`src/rtl/ula_cmp_flag_gen.sv`:
```
// ula_cmp_flag_gen: bit-serial (b - a) comparator producing zero/sign flags.
// Optional macro ULA_CMP_UNSIGNED_EN adds unsigned_mode (zero-extended operands).
module ula_cmp_flag_gen #(
    parameter int WIDTH = 8
) (
    input  logic               clk,
    input  logic               rst,
    input  logic               start,
`ifdef ULA_CMP_UNSIGNED_EN
    input  logic               unsigned_mode,
`endif
    input  logic [WIDTH-1:0]   a,
    input  logic [WIDTH-1:0]   b,
    output logic               busy,
    output logic               done,
    output logic               zero_flag,
    output logic               sign_flag,
    output logic [2*WIDTH-1:0] result
);

    localparam int IW = $clog2(WIDTH + 1);

    typedef enum logic [1:0] {
        IDLE,
        RUN,
        DONE
    } state_t;

    state_t state_q, state_d;

    logic [WIDTH:0]     a_q, a_d;
    logic [WIDTH:0]     b_q, b_d;
    logic [WIDTH:0]     diff_q, diff_d;
    logic               carry_q, carry_d;
    logic               zacc_q, zacc_d;
    logic [IW-1:0]      idx_q, idx_d;
    logic               busy_q, busy_d;
    logic               done_q, done_d;
    logic               zero_q, zero_d;
    logic               sign_q, sign_d;
    logic [2*WIDTH-1:0] result_q, result_d;

    logic ext_a;
    logic ext_b;
    logic accept;
    logic last;
    logic na_bit;
    logic diff_bit;

    always_comb begin
        ext_a = a[WIDTH-1];
        ext_b = b[WIDTH-1];
`ifdef ULA_CMP_UNSIGNED_EN
        if (unsigned_mode) begin
            ext_a = 1'b0;
            ext_b = 1'b0;
        end
`endif
        accept   = start && ((state_q == IDLE) || (state_q == DONE));
        na_bit   = ~a_q[0];
        diff_bit = b_q[0] ^ na_bit ^ carry_q;
        last     = (idx_q == IW'(WIDTH));

        state_d  = state_q;
        a_d      = a_q;
        b_d      = b_q;
        diff_d   = diff_q;
        carry_d  = carry_q;
        zacc_d   = zacc_q;
        idx_d    = idx_q;
        zero_d   = zero_q;
        sign_d   = sign_q;
        result_d = result_q;

        unique case (state_q)
            IDLE, DONE: begin
                if (accept) begin
                    // Bit WIDTH carries the extension so the serial loop
                    // just keeps consuming bit 0.
                    a_d     = {ext_a, a};
                    b_d     = {ext_b, b};
                    diff_d  = '0;
                    carry_d = 1'b1;
                    zacc_d  = 1'b0;
                    idx_d   = '0;
                    state_d = RUN;
                end else begin
                    state_d = IDLE;
                end
            end
            RUN: begin
                a_d     = a_q >> 1;
                b_d     = b_q >> 1;
                carry_d = (b_q[0] & na_bit) | (b_q[0] & carry_q) |
                          (na_bit & carry_q);
                diff_d  = {diff_bit, diff_q[WIDTH:1]};
                zacc_d  = zacc_q | diff_bit;
                idx_d   = idx_q + IW'(1);
                if (last) begin
                    zero_d   = ~(zacc_q | diff_bit);
                    sign_d   = diff_bit;
                    result_d = {{(WIDTH-1){diff_bit}}, diff_bit,
                                diff_q[WIDTH:1]};
                    state_d  = DONE;
                end
            end
            default: begin
                state_d = IDLE;
            end
        endcase

        busy_d = (state_d == RUN);
        done_d = (state_d == DONE);
    end

    always_ff @(posedge clk) begin
        if (rst) begin
            state_q  <= IDLE;
            a_q      <= '0;
            b_q      <= '0;
            diff_q   <= '0;
            carry_q  <= 1'b0;
            zacc_q   <= 1'b0;
            idx_q    <= '0;
            busy_q   <= 1'b0;
            done_q   <= 1'b0;
            zero_q   <= 1'b0;
            sign_q   <= 1'b0;
            result_q <= '0;
        end else begin
            state_q  <= state_d;
            a_q      <= a_d;
            b_q      <= b_d;
            diff_q   <= diff_d;
            carry_q  <= carry_d;
            zacc_q   <= zacc_d;
            idx_q    <= idx_d;
            busy_q   <= busy_d;
            done_q   <= done_d;
            zero_q   <= zero_d;
            sign_q   <= sign_d;
            result_q <= result_d;
        end
    end

    assign busy      = busy_q;
    assign done      = done_q;
    assign zero_flag = zero_q;
    assign sign_flag = sign_q;
    assign result    = result_q;

endmodule

```
`config.mk`:
```
export PLATFORM = asap7
export DESIGN_NAME = ula_cmp_flag_gen
export DESIGN_NICKNAME = d
export VERILOG_FILES = /design/src/rtl/ula_cmp_flag_gen.sv
export SDC_FILE = /design/constraint.sdc
export NUM_CORES = 1
export LEC_CHECK = 0
export BUFFER_PORTS_ARGS = -buffer_cell BUFx2_ASAP7_75t_R
export CORE_ASPECT_RATIO = 0.8
export CORE_MARGIN = 1
export CORE_UTILIZATION = 50
export CORNER = WC
export DETAILED_ROUTE_END_ITERATION = 7
export PLACE_DENSITY = 0.73
export SETUP_SLACK_MARGIN = 40.0
export SYNTH_ARGS = -nofsm -noshare
export SYNTH_HDL_FRONTEND = slang
export SYNTH_SLANG_ARGS = --single-unit
export TNS_END_PERCENT = 5
```
`constraint.sdc`:
```
# times in ps, capacitances in fF
create_clock -name clk -period 390 [get_ports clk]
set_input_delay 97.5 -clock clk [delete_from_list [all_inputs] [get_ports clk]]
set_output_delay 97.5 -clock clk [all_outputs]
set_load 0.5 [all_outputs]
```
==> summary.md, run 1 <==
| Metric | Value |
|---|---|
| Critical-path top delay cell | `DFFHQNx1` |
| FF-to-FF path depth | `5` |
| Yosys cell types | `30` |
| Cells after synthesis | `232` |
| RSZ-0062 raised after global routing | `true` |
| Drt total wl | `490 um` |
| Synth warnings | `1` |
| Die height | `8.989 um` |
| Share of layout cells above drive strength 1 | `50.56%` |
| GRT overflow | `0` |
| CP startpoint | `state_q[0]` |
| Post-CTS Hold Fix Bufs | `0` |
| Core Footprint | `58.68 um2` |
| Most frequent cells in the layout | `57 x BUFx2, 44 x DFFHQNx1, 27 x INVx1, 23 x AND2x2, 21 x OA21x2` |
| Synthesized flop and latch total | `44` |
| Mapped Avg Cell Area | `0.1316 um2` |
| GRT Max-Usage Layer | `M2` |
| R2r endpoint | `b_q[8]` |
| CTS tree | `built` |
| Num rows | `25` |
| Max_slew headroom | `52.25%` |
| DR vias | `2,019` |
| Final min period | `356.1 ps` |
| Detailed placement HPWL | `334.7 um` |
| PwrDens | `6022 nW/um2` |
| CTS sink count | `44` |
| Placer congestion estimate | `0.5226` |
| GR Util M2 | `15.99%` |
| Seq/Total Area, Yosys | `42.02%` |
| Actual slew at the worst max-slew pin | `152.8 ps` |
| Static Leakage | `0.4677 uW` |
| CTS clk-pin slew, worst paths | `60 ps` |
| Root Driver | `BUFx2` |
| First-pass GRT wire length | `819 um` |
| M4 global-route usage | `2.884%` |
| DRT Pass-1 Iters | `3` |
| Setup_tns | `0 ps` |
| Crit path arrival time | `259 ps` |
| Via/cell ratio | `6.369` |
| Post-layout util | `58.91%` |
| VDD IR max | `1.557 mV` |
| Port Buffer Count | `38` |
| Worst-Skew Late Latency | `81 ps` |
| Routed len/inst | `1.546 um` |
| Fin crit share | `91.31%` |
| Max-Cap Viols | `0` |
| F_max | `2808 MHz` |
| GRT Util Overall | `6.782%` |
| # diodes | `0` |
| Final setup fails | `0` |
| Kind of critical path | `flop to output port` |
| Worst R2R Start | `state_q[0]` |
| Cell area after synthesis | `30.53 um2` |
| DRT antenna net count | `0` |
| Die Span X | `10.74 um` |
| CP endpoint kind | `output port` |
| Commonest non-fill, non-tap cell in the layout | `BUFx2` |
| Final Total Pwr | `208.2 uW` |
| Final Hold Viols | `0` |
| Crit path cell chain | `INVx2 -> BUFx6f -> BUFx6f` |
| Worst-case hold path end point | `idx_q[3]` |
| Final clock skew | `8.455 ps` |
| Crit path max fanout | `5` |
| CTS Buf Count | `5` |
| Layout net count | `285` |
| Hold Crit Start | `rst` |
| DR iter-0 viols | `25` |
| Synth-to-Final Area Change | `13.23%` |
| CP startpoint kind | `flop` |
| Critical path's largest stage delay | `99 ps` |
| Required @ worst endpoint | `293 ps` |
| Die footprint | `96.51 um2` |
| Max-slew violation count | `0` |
| Clk buf depth | `2` |
| Hold Crit Class | `input port to flop` |
| Initial Util | `52.03%` |
| DRC viols | `0` |
| Vias in the first global route | `1,893` |
| GR M3 Demand/Resource | `11.77%` |
| Status | `completed` |
| Hold depth | `2` |
| # H-tree levels | `2` |
| Most frequent CP cell | `BUFx6f` |
| R2r setup slk | `35 ps` |
| Largest net degree at the start of global routing | `36` |
| Ports | `39` |
| Syn nets | `251` |
## layout make-up
type                            instances  area [um2]
Clock buffer                            8      0.8894
Fill cell                             299       24.12
Inverter                               32       1.487
Multi-Input combinational cell        124       13.33
Sequential cell                        44       12.83
Tap cell                               50       1.458
Timing Repair Buffer                   59       4.578
## worst max-delay path by stage
stage,to,slack (ps)
final,busy,34
after global routing,busy,22
after CTS,busy,29
after detailed placement,sign_flag,35
after global placement,a_q[4],39
after floorplan,result[6],43
## report_power, final
group / leakage (uW) / total, uW / switching [uW] / internal (uW)
registers: 0.115 / 113 / 2.33 / 110
clock network: 0.0151 / 63.7 / 32.9 / 30.8
logic: 0.337 / 31.7 / 15.5 / 15.8
## metal layers
layer / wire (um) / vias up
M1: - / 830
M2: 203 / 1048
M3: 214 / 115
M4: 51 / 26
M5: 21 / 0
M6: 0 / 0
M7: 0 / -
## state kept, by name, indices dropped and copies added, names as in the netlist
| signal | cells |
|---|---|
| zero_flag | 1 |
| state_q | 2 |
| result | 8 |
| zacc_q | 1 |
| idx_q | 4 |
| b_q | 9 |
| a_q | 9 |
| sign_flag | 1 |
| carry_q | 1 |
| diff_q | 8 |
## timing repair
action                     CTS  global route
resized for setup            5             3
setup buffers                8             6
pin swaps                    1             1
gates cloned                 1             0
setup endpoints to repair   14            38
## critical path, delay by kind of cell (launching register included)
family	cells	cell delay (ps)
buffers and inverters	3	78
flip-flops	1	99
## cells in the mapped netlist (all sizes together)
library cell	instances	area, um2
NAND2	17	1.604
OA21	21	2.143
AND3	4	0.3499
OR2	1	0.08748
OR4	2	0.2041
AO22	1	0.1458
AND5	1	0.2916
AO32	15	1.750
BUF	32	2.901
OA211	9	1.050
DFFHQN	44	12.83
OR5	2	0.2333
AND2	25	2.304
AOI21	3	0.3499
MAJ	1	0.1312
AOI221	1	0.2041
NAND3	1	0.1604
XNOR2	2	0.3208
OR3	2	0.1750
AO21	2	0.1750
AND4	1	0.1021
OAI22	7	1.021
INV	32	1.473
NOR2	6	0.5249
## metrics by stage
| stage | cells | setup WS [ps] | hold WS [ps] | instance area, um2 |
|---|---|---|---|---|
| finish | 317 | 33.90 | 35.91 | 34.57 |
| floorplan | 232 | 43.37 | 88.77 | 30.56 |
| global placement | 294 | 38.59 | 92.14 | 32.29 |
| global route | 317 | 21.60 | 31.52 | 34.57 |
| CTS | 311 | 28.90 | 34.17 | 34.04 |
| detailed placement | 294 | 35.04 | 93.77 | 32.29 |
## cells by family (layout without fill, tap and decap cells)
kind of cell / count (synthesis) / after routing / share of synthesized area [%]
adder cells (fa/ha/maj): 1 / 1 / 0.4298
buffers and inverters: 64 / 99 / 14.33
AND/OR/NAND/NOR: 62 / 62 / 19.77
AO/OA/AOI/OAI: 59 / 59 / 22.40
XOR/XNOR: 2 / 2 / 1.051
flip-flops: 44 / 44 / 42.02
(Power assumes the default switching activity.)
==> run 2, diff against run 1 <==
--- a/config.mk
+++ b/config.mk
@@ -6,7 +6,7 @@
 export NUM_CORES = 1
 export LEC_CHECK = 0
 export BUFFER_PORTS_ARGS = -buffer_cell BUFx2_ASAP7_75t_R
-export CORE_ASPECT_RATIO = 0.8
+export CORE_ASPECT_RATIO = 1.25
 export CORE_MARGIN = 1
 export CORE_UTILIZATION = 50
 export CORNER = WC
==> constraint.sdc (replaced) <==
# times in ps, capacitances in fF
create_clock -name clk -period 415 [get_ports clk]
set_input_delay 103.75 -clock clk [delete_from_list [all_inputs] [get_ports clk]]
set_output_delay 103.75 -clock clk [all_outputs]
set_load 0.5 [all_outputs]
==> run 2 against run 1 <==
Compared with the run above:
- count of clock-buffer cells in the layout decreased by 3
- register-to-register slack better by 13 ps
- total power decreased by 13%
- core utilization decreased by 2.3 points
- final cell count grew 0.95%
- combinational power fell by 10%
- clock power is 26% lower
- sequential cell count unchanged
- sequential share of layout area increased by 0.85 points
- clock skew rose by 0.32 ps
- die area unchanged
- hold slack improved by 19 ps
==> summary.md, run 2 (synthesis results as in run 1) <==
| Metric | Value |
|---|---|
| Status | `completed` |
| Register share of total power | `58.4%` |
| DRC viols | `0` |
| GRT Util Overall | `6.484%` |
| DRT antenna net count | `0` |
| Drt total wl | `468 um` |
| Largest registers | `a_q (9), b_q (9)` |
| Clk buf depth | `2` |
| First-pass GRT wire length | `798 um` |
| # diodes | `0` |
| F_max | `2721 MHz` |
| DR iter-0 viols | `58` |
| Static Leakage | `0.4366 uW` |
| # H-tree levels | `2` |
| CTS Buf Count | `5` |
| CP startpoint kind | `flop` |
| Switching pwr | `50.34 uW` |
| Placer congestion estimate | `0.5087` |
| Layout fillers | `325` |
| CP startpoint | `state_q[0]` |
| Hold Crit Class | `input port to flop` |
| Placed insts | `306` |
| GRT overflow | `0` |
| Die height | `10.74 um` |
| DR vias | `1,922` |
| Most frequent cells in the layout | `51 x BUFx2, 44 x DFFHQNx1, 27 x INVx1, 23 x AND2x2, 21 x OA21x2` |
| Final min period | `367.4 ps` |
| Max_slew headroom | `54.35%` |
| Fin crit share | `88.54%` |
| Int Pwr | `131.2 uW` |
| Final Cell Area | `33.80 um2` |
| Final clock skew | `8.774 ps` |
| CTS tree | `built` |
| Fin cells | `320` |
| Fin worst setup slack | `47.55 ps` |
| Synth-to-Final Area Change | `10.70%` |
| Final setup fails | `0` |
| Die Span X | `8.989 um` |
| DRT Pass-1 Iters | `4` |
| Die footprint | `96.51 um2` |
| PwrDens | `5385 nW/um2` |
| Clk network pwr share | `26.0%` |
| CTS sink count | `44` |
| Sw Ratio | `27.66%` |
| Hold Crit Start | `start` |
| Worst-Skew Late Latency | `83 ps` |
| Post-CTS Hold Fix Bufs | `0` |
| Max-Cap Viols | `0` |
| Commonest non-fill, non-tap cell in the layout | `BUFx2` |
| Num rows | `32` |
| Kind of critical path | `flop to flop` |
| Logic pwr share | `15.6%` |
| Root Driver | `BUFx2` |
| Worst R2R Start | `state_q[0]` |
| Ports | `39` |
| Cell Area, Placed | `32.56 um2` |
| Actual slew at the worst max-slew pin | `146.1 ps` |
| Core Footprint | `59.72 um2` |
| Routed len/inst | `1.463 um` |
| VDD IR max | `1.495 mV` |
| Dpl ws | `54.24 ps` |
| RSZ-0062 raised after global routing | `true` |
| Vias in the first global route | `1,873` |
| CP endpoint kind | `flop` |
| Post-layout util | `56.59%` |
| Share of layout cells above drive strength 1 | `48.44%` |
| Crit path max fanout | `19` |
| Final Hold Viols | `0` |
| Via/cell ratio | `6.006` |
| Port Buffer Count | `38` |
| Layout net count | `274` |
| Initial Util | `51.12%` |
| Max-slew violation count | `0` |
| Setup_tns | `0 ps` |
| Crit path arrival time | `451 ps` |
| Required @ worst endpoint | `498 ps` |
| Largest net degree at the start of global routing | `36` |
| CTS clk-pin slew, worst paths | `66 ps` |
| Detailed placement HPWL | `334.8 um` |
[run 2: changes by cell type in the layout (fill, tap and decap cells not counted)]
cell	previous run	this run
BUFx2	57	51
BUFx4f	1	0
INVx3	1	2
BUFx3	4	0
BUFx6f	3	2
INVx5	0	2
BUFx10	2	0
[run 2: final timing paths]
| check | slack [ps] | to | cells past startpoint |
|---|---|---|---|
| worst min register to register | 90 | zero_flag | 2 |
| worst max-delay path | 48 | idx_q[1] | 5 |
| worst max register to register | 48 | idx_q[1] | 5 |
| worst min-delay path | 55 | zacc_q | 3 |
[run 2: stage by stage]
step / hold slack (ps) / power [uW]
2_1_floorplan: 88.77 / 134.0
3_3_place_gp: 91.30 / 137.4
3_5_place_dp: 92.92 / 137.5
4_1_cts: 53.88 / 182.7
5_1_grt: 48.91 / 188.4
6_report: 55.08 / 182.0
[run 2: metal layers]
metal / global-route usage, % / wire length (um) / vias to the layer above
M5: 2.220 / 16 / 0
M7: 0 / 0 / -
M6: 0 / 0 / 0
M2: 13.78 / 188 / 1010
M3: 12.57 / 220 / 87
M1: - / - / 808
M4: 3.192 / 42 / 17
[run 2: power groups by stage]
stage / registers [uW] / clock network [uW] / logic, uW
2_1_floorplan: 110 / 0 / 23.6
3_3_place_gp: 110 / 0 / 26.9
3_5_place_dp: 111 / 0 / 26.9
4_1_cts: 106 / 48.5 / 28.0
5_1_grt: 107 / 51.9 / 30.0
6_report: 106 / 47.4 / 28.4
[run 2: final cells by class]
| cell class | instances | area, um2 | share of cell area (%) |
|---|---|---|---|
| inverters | 32 | 1.487 | 4.400 |
| well taps | 64 | 1.866 | 5.522 |
| multi-input cells | 124 | 13.33 | 39.43 |
| clock buffers | 5 | 0.3645 | 1.079 |
| clock inverters | 3 | 0.2770 | 0.8197 |
| flip-flops and latches | 44 | 12.83 | 37.96 |
| repair buffers | 48 | 3.645 | 10.79 |
[run 2: what timing repair did]
item,CTS,global route
setup endpoints to repair,10,18
pin swaps,0,1
resized for setup,4,0
hold endpoints to repair,0,0
setup buffers,2,4
[run 2: worst max-delay path, stage by stage (launching register included)]
cell,delay (ps)
DFFHQNx1,100
BUFx2,46
BUFx2,37
OA21x2,74
OR3x1,56
OA211x2,53
==> run 3, diff against run 2 <==
==> constraint.sdc (replaced) <==
# times in ps, capacitances in fF
create_clock -name clk -period 465 [get_ports clk]
set_input_delay 116.25 -clock clk [delete_from_list [all_inputs] [get_ports clk]]
set_output_delay 116.25 -clock clk [all_outputs]
set_load 0.5 [all_outputs]
==> run 3 against run 2 <==
Compared with the run above:
- final cell count decreased by 1.6%
- critical path type is now flop to output port
- via count up 2.0%
- sequential share of layout area increased by 0.17 points
- count of clock-buffer cells in the layout up 1
- combinational power shrank 13%
- non-clock buffer count is 5 lower
- clock power is 24% higher
==> summary.md, run 3 (synthesis results as in run 1) <==
| Metric | Value |
|---|---|
| Detailed placement HPWL | `332.1 um` |
| Status | `completed` |
| Core Footprint | `59.72 um2` |
| F_max | `2471 MHz` |
| Max-Cap Viols | `0` |
| R2r setup slk | `79 ps` |
| Port Buffer Count | `38` |
| Final Cell Area | `33.68 um2` |
| Most frequent cells in the layout | `46 x BUFx2, 43 x DFFHQNx1, 28 x INVx1, 23 x AND2x2, 21 x OA21x2` |
| VDD IR max | `2.571 mV` |
| Drt total wl | `479 um` |
| Layout fillers | `327` |
| DRT antenna net count | `0` |
| Die footprint | `96.51 um2` |
| Layout net count | `269` |
| GRT Util Overall | `6.477%` |
| Vias in the first global route | `1,792` |
| Largest net degree at the start of global routing | `36` |
| Hold Crit Class | `input port to flop` |
| CTS sink count | `44` |
| FF-to-FF path depth | `4` |
| Fin crit share | `87.03%` |
| Crit path max fanout | `8` |
| M2 wire length | `196 um` |
| # diodes | `0` |
| Setup_tns | `0 ps` |
| PwrDens | `5293 nW/um2` |
| Max-slew violation count | `0` |
| Post-layout util | `56.40%` |
| Final setup fails | `0` |
| Max_slew headroom | `51.30%` |
| DR vias | `1,961` |
| Largest registers | `a_q (9), b_q (9)` |
| CTS Buf Count | `5` |
| Actual slew at the worst max-slew pin | `155.8 ps` |
| Die Span X | `8.989 um` |
| # H-tree levels | `2` |
| Die height | `10.74 um` |
| Final Hold Viols | `0` |
| CP startpoint kind | `flop` |
| Logic pwr share | `13.8%` |
| Sw Ratio | `25.57%` |
| Cell Area, Placed | `32.50 um2` |
| Routed len/inst | `1.521 um` |
| GRT overflow | `0` |
| Fin cells | `315` |
| Ports | `39` |
| RSZ-0062 raised after global routing | `false` |
| Switching pwr | `45.59 uW` |
| Clk buf depth | `2` |
| Register share of total power | `53.2%` |
| Root Driver | `BUFx2` |
| DR iter-0 viols | `19` |
| Commonest non-fill, non-tap cell in the layout | `BUFx2` |
| Final min period | `404.7 ps` |
| R2r endpoint | `a_q[8]` |
| M4 wire length | `47 um` |
| Required @ worst endpoint | `349 ps` |
| Share of layout cells above drive strength 1 | `47.41%` |
| Post-CTS Hold Fix Bufs | `0` |
| Int Pwr | `132.2 uW` |
| CTS tree | `built` |
| Final clock skew | `8.779 ps` |
| Placer congestion estimate | `0.5123` |
| DRT Pass-1 Iters | `4` |
| Top Layer Used | `M5` |
| CTS clk-pin slew, worst paths | `69 ps` |
| CP endpoint | `done` |
| DRC viols | `0` |
| Worst-Skew Late Latency | `84 ps` |
| Initial Util | `51.12%` |
| CP endpoint kind | `output port` |
| Placed insts | `305` |
| Crit path arrival time | `288 ps` |
| Via/cell ratio | `6.225` |
| Hold Crit Start | `start` |
| CP startpoint | `state_q[1]` |
| Routed wl M3 | `220 um` |
| Num rows | `32` |
| Hold depth | `3` |
| Static Leakage | `0.4344 uW` |
| First-pass GRT wire length | `799 um` |
| Synth-to-Final Area Change | `10.31%` |
| Worst R2R Start | `state_q[1]` |
| Clk network pwr share | `33.0%` |
| Kind of critical path | `flop to output port` |
==> run 3: changes by cell type in the layout (fill, tap and decap cells not counted), sizes merged <==
cell and change:
INV -1, BUF -4
==> run 3: final cells by class <==
cell class,count,area (um2),area share (%)
timing repair buffer,43,3.164,9.394
sequential,44,12.85,38.14
clock buffer,6,0.8019,2.381
clock inverter,2,0.1895,0.5628
tap,64,1.866,5.541
inverter,32,1.487,4.416
multi-input combinational,124,13.33,39.57
==> run 3: worst min path at each step <==
stage                            to  slack (ps)
after global placement    zero_flag          93
after floorplan           zero_flag          89
after detailed placement  zero_flag          93
final                      idx_q[2]          67
after CTS                    zacc_q          64
after global routing         zacc_q          61
==> run 3: power by group through the flow <==
stage	Combinational, uW	Sequential (uW)	Clock, uW
2_1_floorplan	21.1	98.5	0
3_3_place_gp	23.7	98.7	0
3_5_place_dp	23.8	98.8	0
4_1_cts	24.7	94.9	59.5
5_1_grt	25.9	95.1	62.1
6_report	24.6	94.8	58.8
==> run 3: stage by stage <==
stage                     hold slack, ps  setup slack (ps)  power, uW
final                              67.04             60.30      178.3
after global routing               61.40             47.48      183.1
after CTS                          63.99             51.11      179.0
after detailed placement           92.64             77.82      122.6
after global placement             92.66             80.50      122.4
after floorplan                    88.77             111.4      119.7
==> run 3: repair_timing <==
item                       in CTS  in global routing
gates resized for setup         2                  1
setup buffers                   2                  0
setup endpoints to repair       1                  1
==> run 3: critical path, stage by stage, from the launching register on <==
cell and delay (ps):
DFFHQNx2 136, INVx2 33, BUFx2 34
==> run 3: per-layer routing <==
metal  vias up  track usage, %
M7           -               0
M2        1046           14.39
M6           0               0
M3          99           12.11
M5           0           1.994
M4          18           3.323
M1         798               -
